--- src/rtl/key_pio_pkg.sv ---
// Shared constants for the debounced key/switch PIO: register addresses and
// the widest channel count the 32-bit data bus can carry.
package key_pio_pkg;

    localparam int MAX_WIDTH = 32;

    localparam logic [1:0] ADDR_DATA    = 2'd0;
    localparam logic [1:0] ADDR_IRQMASK = 2'd1;
    localparam logic [1:0] ADDR_EDGECAP = 2'd2;
    localparam logic [1:0] ADDR_EDGESEL = 2'd3;

endpackage

--- src/rtl/key_debounce.sv ---
// One input channel: two-flop synchroniser followed, when KEY_PIO_DEBOUNCE_EN
// is defined, by a stability counter that gates updates of the accepted level.
module key_debounce #(
    parameter int DEBOUNCE_CYCLES = 50000,
    parameter bit IDLE_LEVEL      = 1'b1
) (
    input  logic clk,
    input  logic reset,
    input  logic pin,
    output logic stable
);

    logic sync1;
    logic sync2;

    // NOTE: sequential state uses <= so every flop samples pre-edge values.
    always_ff @(posedge clk) begin
        if (reset) begin
            sync1 <= IDLE_LEVEL;
            sync2 <= IDLE_LEVEL;
        end else begin
            sync1 <= pin;
            sync2 <= sync1;
        end
    end

`ifdef KEY_PIO_DEBOUNCE_EN
    localparam int CNT_W = $clog2(DEBOUNCE_CYCLES + 1);
    localparam logic [CNT_W-1:0] CNT_LAST = CNT_W'(DEBOUNCE_CYCLES - 1);

    logic [CNT_W-1:0] cnt;
    logic             stable_q;

    // Any cycle where the synchronised level agrees with stable restarts the count.
    always_ff @(posedge clk) begin
        if (reset) begin
            cnt      <= '0;
            stable_q <= IDLE_LEVEL;
        end else if (sync2 != stable_q) begin
            if (cnt == CNT_LAST) begin
                stable_q <= sync2;
                cnt      <= '0;
            end else begin
                cnt <= cnt + 1'b1;
            end
        end else begin
            cnt <= '0;
        end
    end

    assign stable = stable_q;
`else
    assign stable = sync2;
`endif

endmodule

--- src/rtl/key_pio_debounced.sv ---
// Avalon-MM input PIO with per-channel debounce, edge capture and maskable irq.
// Debounce counters are built only when KEY_PIO_DEBOUNCE_EN is defined.
module key_pio_debounced
    import key_pio_pkg::*;
#(
    parameter int WIDTH           = 4,
    parameter int DEBOUNCE_CYCLES = 50000,
    parameter bit IDLE_LEVEL      = 1'b1
) (
    input  logic             clk,
    input  logic             reset,
    input  logic [WIDTH-1:0] pins_in,
    input  logic [1:0]       avs_address,
    input  logic             avs_read,
    input  logic             avs_write,
    input  logic [31:0]      avs_writedata,
    output logic [31:0]      avs_readdata,
    output logic             irq
);

    logic [WIDTH-1:0]     stable;
    logic [WIDTH-1:0]     stable_d;
    logic [WIDTH-1:0]     irq_mask;
    logic [WIDTH-1:0]     edge_cap;
    logic [WIDTH-1:0]     edge_sel;
    logic [WIDTH-1:0]     edge_hit;
    logic [WIDTH-1:0]     cap_clr;
    logic [WIDTH-1:0]     wdata;
    logic [MAX_WIDTH-1:0] rd_next;
    wire                  unused_wdata = &{1'b0, avs_writedata};

    assign wdata = avs_writedata[WIDTH-1:0];

    for (genvar i = 0; i < WIDTH; i++) begin : g_chan
        key_debounce #(
            .DEBOUNCE_CYCLES(DEBOUNCE_CYCLES),
            .IDLE_LEVEL     (IDLE_LEVEL)
        ) u_debounce (
            .clk   (clk),
            .reset (reset),
            .pin   (pins_in[i]),
            .stable(stable[i])
        );
    end

    // NOTE: every always_comb output gets a default first so no latch is inferred.
    always_comb begin
        edge_hit = (edge_sel & stable & ~stable_d) | (~edge_sel & ~stable & stable_d);
        cap_clr  = '0;
        if (avs_write && avs_address == ADDR_EDGECAP) cap_clr = wdata;

        rd_next = '0;
        case (avs_address)
            ADDR_DATA:    rd_next[WIDTH-1:0] = stable;
            ADDR_IRQMASK: rd_next[WIDTH-1:0] = irq_mask;
            ADDR_EDGECAP: rd_next[WIDTH-1:0] = edge_cap;
            default:      rd_next[WIDTH-1:0] = edge_sel;
        endcase
    end

    // Set is OR-ed in after the clear so a coinciding edge survives the W1C.
    always_ff @(posedge clk) begin
        if (reset) begin
            stable_d     <= {WIDTH{IDLE_LEVEL}};
            irq_mask     <= '0;
            edge_cap     <= '0;
            edge_sel     <= '0;
            avs_readdata <= '0;
        end else begin
            stable_d <= stable;
            edge_cap <= (edge_cap & ~cap_clr) | edge_hit;
            if (avs_write && avs_address == ADDR_IRQMASK) irq_mask <= wdata;
            if (avs_write && avs_address == ADDR_EDGESEL) edge_sel <= wdata;
            if (avs_read) avs_readdata <= rd_next;
        end
    end

    assign irq = |(edge_cap & irq_mask);

endmodule

--- config.mk ---
export PLATFORM = ihp-sg13g2
export DESIGN_NAME = key_pio_debounced
export DESIGN_NICKNAME = d
export VERILOG_FILES = /design/src/rtl/key_pio_pkg.sv /design/src/rtl/key_debounce.sv /design/src/rtl/key_pio_debounced.sv
export SDC_FILE = /design/constraint.sdc
export NUM_CORES = 1
export LEC_CHECK = 0
export ABC_AREA = 0
export ABC_CLOCK_PERIOD_IN_PS = 1300
export BUFFER_PORTS_ARGS = -buffer_cell sg13g2_buf_2
export CORE_UTILIZATION = 51
export DETAILED_ROUTE_END_ITERATION = 10
export HOLD_SLACK_MARGIN = 0.03
export PLACE_DENSITY = 0.95
export SLEW_MARGIN = 40
export SYNTH_ARGS = -nofsm -noshare
export SYNTH_HDL_FRONTEND = slang
export SYNTH_SLANG_ARGS = --single-unit
--- constraint.sdc ---
create_clock -name clk -period 1.3 [get_ports clk]
set_clock_uncertainty 0.1 [all_clocks]
set_input_delay 0.065 -clock clk [delete_from_list [all_inputs] [get_ports clk]]
set_output_delay 0.065 -clock clk [all_outputs]
set_load 0.1 [all_outputs]
---- Word level (Yosys, flattened, before mapping) ----
Cells that the tools add are included.
word-level totals
  bits in registers ....................... 28
operators by class
  multiplexer cells ....................... 2
  reduce and logical (&&, ||, !) cells .... 5
  eq/ne operators ......................... 3
  bitwise logic cells ..................... 12
operators by type and width
  cell                count
  $and 4x4->4         6
  $not 4->4           4
  $pmux 4 s3          1
  $or 4x4->4          2
  $eq 2x2->1 const B  2
  $mux 4              1
  $reduce_or 4->1     1
  $logic_and 1x1->1   3
  $eq 2x1->1 const B  1
  $logic_not 2->1     1

---- Depth between registers and ports, before layout ----
  word-level depth ........................ 6
  mapped depth ............................ 5
  depth with buffers taken out ............ 3

---- By module ----
Synthesis repeated with hierarchy kept, for this count alone.
second synthesis, totals
  cell total of the unflattened synthesis .. 149
  area, all modules ....................... 2572.6 um2
modules (own cells, without submodules)
  module             cells each  area each (um2)  times used  seq. area each (um2)
  key_pio_debounced  129         2079.1           1           979.8
  key_debounce       5           123.4            4           98.0

---- Least setup slack after synthesis ----
No wires, ideal clock.
  kind .................................... register to register
  start ................................... register avs_readdata[0] (netlist name)
  end ..................................... register avs_readdata[0]
  arrival time ............................ 0.693 ns
  library setup time ...................... 0.122 ns
  slack ................................... 0.385 ns
  clock period less this slack ............ 0.915 ns
  stages on the path, launching flop included .. 4
  cell sequence ........................... dfrbpq_1 > nor2b_1 > a21oi_1 > nor2_1
RTL lines
  element                 RTL line                 source
  end signal: assignment  key_pio_debounced.sv:74  if (avs_read) avs_readdata <= rd_next;
  end: declaration        key_pio_debounced.sv:17  output logic [31:0] avs_readdata,

---- Final worst setup path ----
  start ................................... input reset
  end ..................................... register g_chan[0].u_debounce.sync1
RTL lines
  element                 RTL line                 source
  start: declaration      key_pio_debounced.sv:11  input logic reset,
  end signal: assignment  key_debounce.sv:22       sync1 <= pin;
  end: declaration        key_debounce.sv:13       logic sync1;
No word-level cell between the ends.

==> impl_metrics.prom <==
# TYPE chip_impl_metric gauge
chip_impl_info{name="clockRootBuffer",value="sg13g2_buf_4"} 1
chip_impl_metric{name="tapcell.inserted",unit=""} 0
chip_impl_metric{name="globalplace.congestion",unit=""} 0.507
chip_impl_metric{name="numCtsBuffers",unit=""} 5
chip_impl_metric{name="yosysWarnings",unit=""} 1
chip_impl_metric{name="first_pass_iters",unit=""} 4
chip_impl_metric{name="design.final.nets",unit=""} 245
chip_impl_metric{name="total_congestion_overflow_after_global_routing",unit=""} 0
chip_impl_metric{name="synth_cell_types",unit=""} 18
chip_impl_metric{name="power_density",unit="mW/mm^2"} 587
chip_impl_metric{name="cts_setup_buffers",unit=""} 0
chip_impl_metric{name="portBuffers",unit=""} 18
chip_impl_metric{name="register_area",unit="sq mm"} 0.00137
chip_impl_info{name="endpoint_kind",value="flop"} 1
chip_impl_metric{name="design.die.area",unit="sq mm"} 0.0112
chip_impl_metric{name="dpl_worst_slack",unit="ps"} 268
chip_impl_info{name="cts_tree",value="done"} 1
chip_impl_metric{name="syn_to_final_growth",unit="%"} 19.7
chip_impl_metric{name="die_h",unit="microns"} 106
chip_impl_metric{name="clock_tree.htree_level_count",unit=""} 2
chip_impl_metric{name="final_layout_size_suffix_gt1_share",unit="%"} 11.4
chip_impl_metric{name="grt_first_pass_wirelength",unit="microns"} 6590
chip_impl_metric{name="final_max_slew_viol_count",unit=""} 0
chip_impl_metric{name="maximum_number_of_pins_on_one_net_before_global_route_repair",unit=""} 9
chip_impl_metric{name="grtUsageTotal",unit="%"} 5.65
chip_impl_metric{name="num_antenna_cells",unit=""} 0
chip_impl_metric{name="core_outline_area",unit="sq mm"} 0.00477
chip_impl_metric{name="worstPathMaxFanout",unit=""} 7
chip_impl_metric{name="timing_hold_violations_final",unit=""} 0
chip_impl_metric{name="drv_fanout",unit=""} 0
chip_impl_metric{name="clk_transition_reported_paths",unit="ps"} 50
chip_impl_metric{name="setup-violations-final",unit=""} 0
chip_impl_metric{name="maximum_clock_path_buffer_count",unit=""} 2
chip_impl_info{name="worst-setup-path-type",value="in -> reg"} 1
chip_impl_metric{name="detailroute.via_count",unit=""} 923
chip_impl_metric{name="fin_crit_share",unit="%"} 79.0
chip_impl_metric{name="detail_route.wirelength",unit="microns"} 4150
chip_impl_metric{name="max_cap_violations",unit=""} 0
chip_impl_metric{name="first_global_vias",unit=""} 975
chip_impl_metric{name="max_clock_freq",unit="GHz"} 0.974
chip_impl_info{name="outcome",value="complete, no violations"} 1
chip_impl_metric{name="worst_skew_pair.late_latency",unit="ps"} 190
chip_impl_metric{name="antenna_violations_before_repair",unit=""} 0
chip_impl_metric{name="number_of_flip_flops_and_latches_in_the_synthesized_netlist",unit=""} 28
chip_impl_metric{name="post_synth_inst_count",unit=""} 145
chip_impl_metric{name="clock_sinks",unit=""} 28
chip_impl_metric{name="min_period",unit="ps"} 1030
chip_impl_metric{name="post_synthesis_cell_area",unit="sq mm"} 0.00255
chip_impl_metric{name="fill_cells",unit=""} 243
chip_impl_metric{name="fin_tns_setup",unit="ps"} 0
chip_impl_metric{name="boundaryPins",unit=""} 75
chip_impl_metric{name="worst_ep_arrival_time",unit="ps"} 1010
chip_impl_metric{name="ir_worst_vdd",unit="V"} 0.00416
chip_impl_metric{name="drcViolationCount",unit=""} 0
chip_impl_metric{name="synth_area_per_cell",unit="sq um"} 17.6
chip_impl_metric{name="wl_per_cell",unit="microns"} 20.6
chip_impl_metric{name="synth_top_cell_area_share",unit="%"} 53.9
chip_impl_metric{name="max-slew-margin-rel",unit="%"} 88.2
chip_impl_metric{name="ctsHoldBuffers",unit=""} 9
chip_impl_info{name="hold_path.class",value="in -> reg"} 1
chip_impl_metric{name="first_iter_violations",unit=""} 66
chip_impl_metric{name="final_critical_path_setup_slack",unit="ps"} 273
chip_impl_metric{name="vias_per_cell",unit=""} 4.59
chip_impl_info{name="grt_setup_unrepaired",value="no"} 1
chip_impl_info{name="synth_largest_area_cell",value="sg13g2_dfrbpq_1"} 1
chip_impl_metric{name="x_dimension_of_the_die",unit="microns"} 106
chip_impl_info{name="critical_path_start_type",value="input pin"} 1
chip_impl_metric{name="multi_input_comb_area",unit="sq um"} 820
chip_impl_metric{name="required_time_worst_endpoint",unit="ps"} 1280
chip_impl_metric{name="final_antenna_net_count",unit=""} 0
chip_impl_metric{name="cts_resized",unit=""} 0
chip_impl_info{name="layout.cells.most_common_list",value="sg13g2_tielo (28), sg13g2_dfrbpq_1 (28), sg13g2_tiehi (28)"} 1
chip_impl_metric{name="worst_pin_slew",unit="ps"} 297
chip_impl_metric{name="total_leakage_power",unit="nW"} 123
chip_impl_metric{name="initial_core_util",unit="%"} 53.4
chip_impl_metric{name="seq_area_frac_synth",unit="%"} 53.9
chip_impl_metric{name="fp-row-count",unit=""} 18
chip_impl_info{name="synth.area.top_cells",value="sg13g2_dfrbpq_1 (54%), sg13g2_buf_1 (9.1%), sg13g2_mux4_1 (6.0%)"} 1
chip_impl_metric{name="hpwlAfterDp",unit="microns"} 3230
through the flow:
stage | util (%) | area (sq um) | hold slack [ps] | total power, W | instances
2_1_floorplan | - | 2940 | 70.2 | 0.00146 | 199
3_3_place_gp | 59.3 | 2830 | 128 | 0.00147 | 187
3_5_place_dp | 59.3 | 2830 | 130 | 0.00147 | 187
4_1_cts | 63.9 | 3050 | 30.2 | 0.00180 | 201
5_1_grt | 63.9 | 3050 | 33.1 | 0.00185 | 201
6_report | 63.9 | 3050 | 40.0 | 0.00179 | 201
worst max-delay path, stage by stage:
cell and delay, ps:
sg13g2_dlygate4sd3_1 360, sg13g2_buf_2 100, sg13g2_or2_1 110, sg13g2_dlygate4sd3_1 370
registers in the layout (all words and copies together), names as in the netlist:
signal / count
avs_readdata: 4
edge_sel: 4
edge_cap: 4
irq_mask: 4
stable_d: 4
g_chan.u_debounce.sync1: 4
g_chan.u_debounce.stable: 4
synthesized netlist by cell type:
master / count
sg13g2_nor2b_1: 13
sg13g2_inv_1: 7
sg13g2_buf_8: 1
sg13g2_nand3b_1: 2
sg13g2_buf_1: 32
sg13g2_tiehi: 1
sg13g2_o21ai_1: 4
sg13g2_a22oi_1: 6
sg13g2_a21oi_1: 12
sg13g2_dfrbpq_1: 28
sg13g2_or2_1: 16
sg13g2_mux4_1: 4
sg13g2_tielo: 1
sg13g2_buf_16: 1
sg13g2_nand3_1: 1
sg13g2_nor2_1: 7
sg13g2_mux2_1: 4
sg13g2_nand2_1: 5
worst paths after layout:
| check | slack (ps) | cells after the start | start | to |
|---|---|---|---|---|
| max | 270 | 4 | reset | g_chan[0].u_debounce.sync1 |
| min | 40 | 4 | avs_writedata[1] | edge_sel[1] |
| max reg2reg | 530 | 3 | edge_sel[3] | avs_readdata[3] |
| min reg2reg | 190 | 1 | g_chan[0].u_debounce.sync1 | g_chan[0].u_debounce.stable |
cell type report:
class,instances,area share (%)
Inverter,7,1.25
Clock buffer,5,2.38
Sequential cell,28,45.0
Tie cell,56,13.3
Timing Repair Buffer,31,11.1
Multi-Input combinational cell,74,26.9
where the power goes:
| part | internal, W | switching (W) |
|---|---|---|
| Combinational | 0.0000675 | 0.000232 |
| Sequential | 0.00116 | 0.0000138 |
| Clock | 0.000142 | 0.000169 |
| Total | 0.00137 | 0.000415 |
cells by family after synthesis:
kind of cell           Yosys count  share of synthesized area (%)
multiplexers                     8                           8.84
buffers and inverters           41                           13.3
AO/OA/AOI/OAI                   22                           8.26
flip-flops                      28                           53.9
AND/OR/NAND/NOR                 44                           15.1
other                            2                          0.570
metal layers:
metal | track usage [%] | vias to the layer above | wire length [microns]
Metal1 | - | 529 | -
Metal2 | 16.0 | 371 | 2450
Metal3 | 7.68 | 23 | 1590
Metal4 | 0 | 0 | 111
Metal5 | 0 | - | 0
Note: power is estimated with default switching activity, not from simulation.
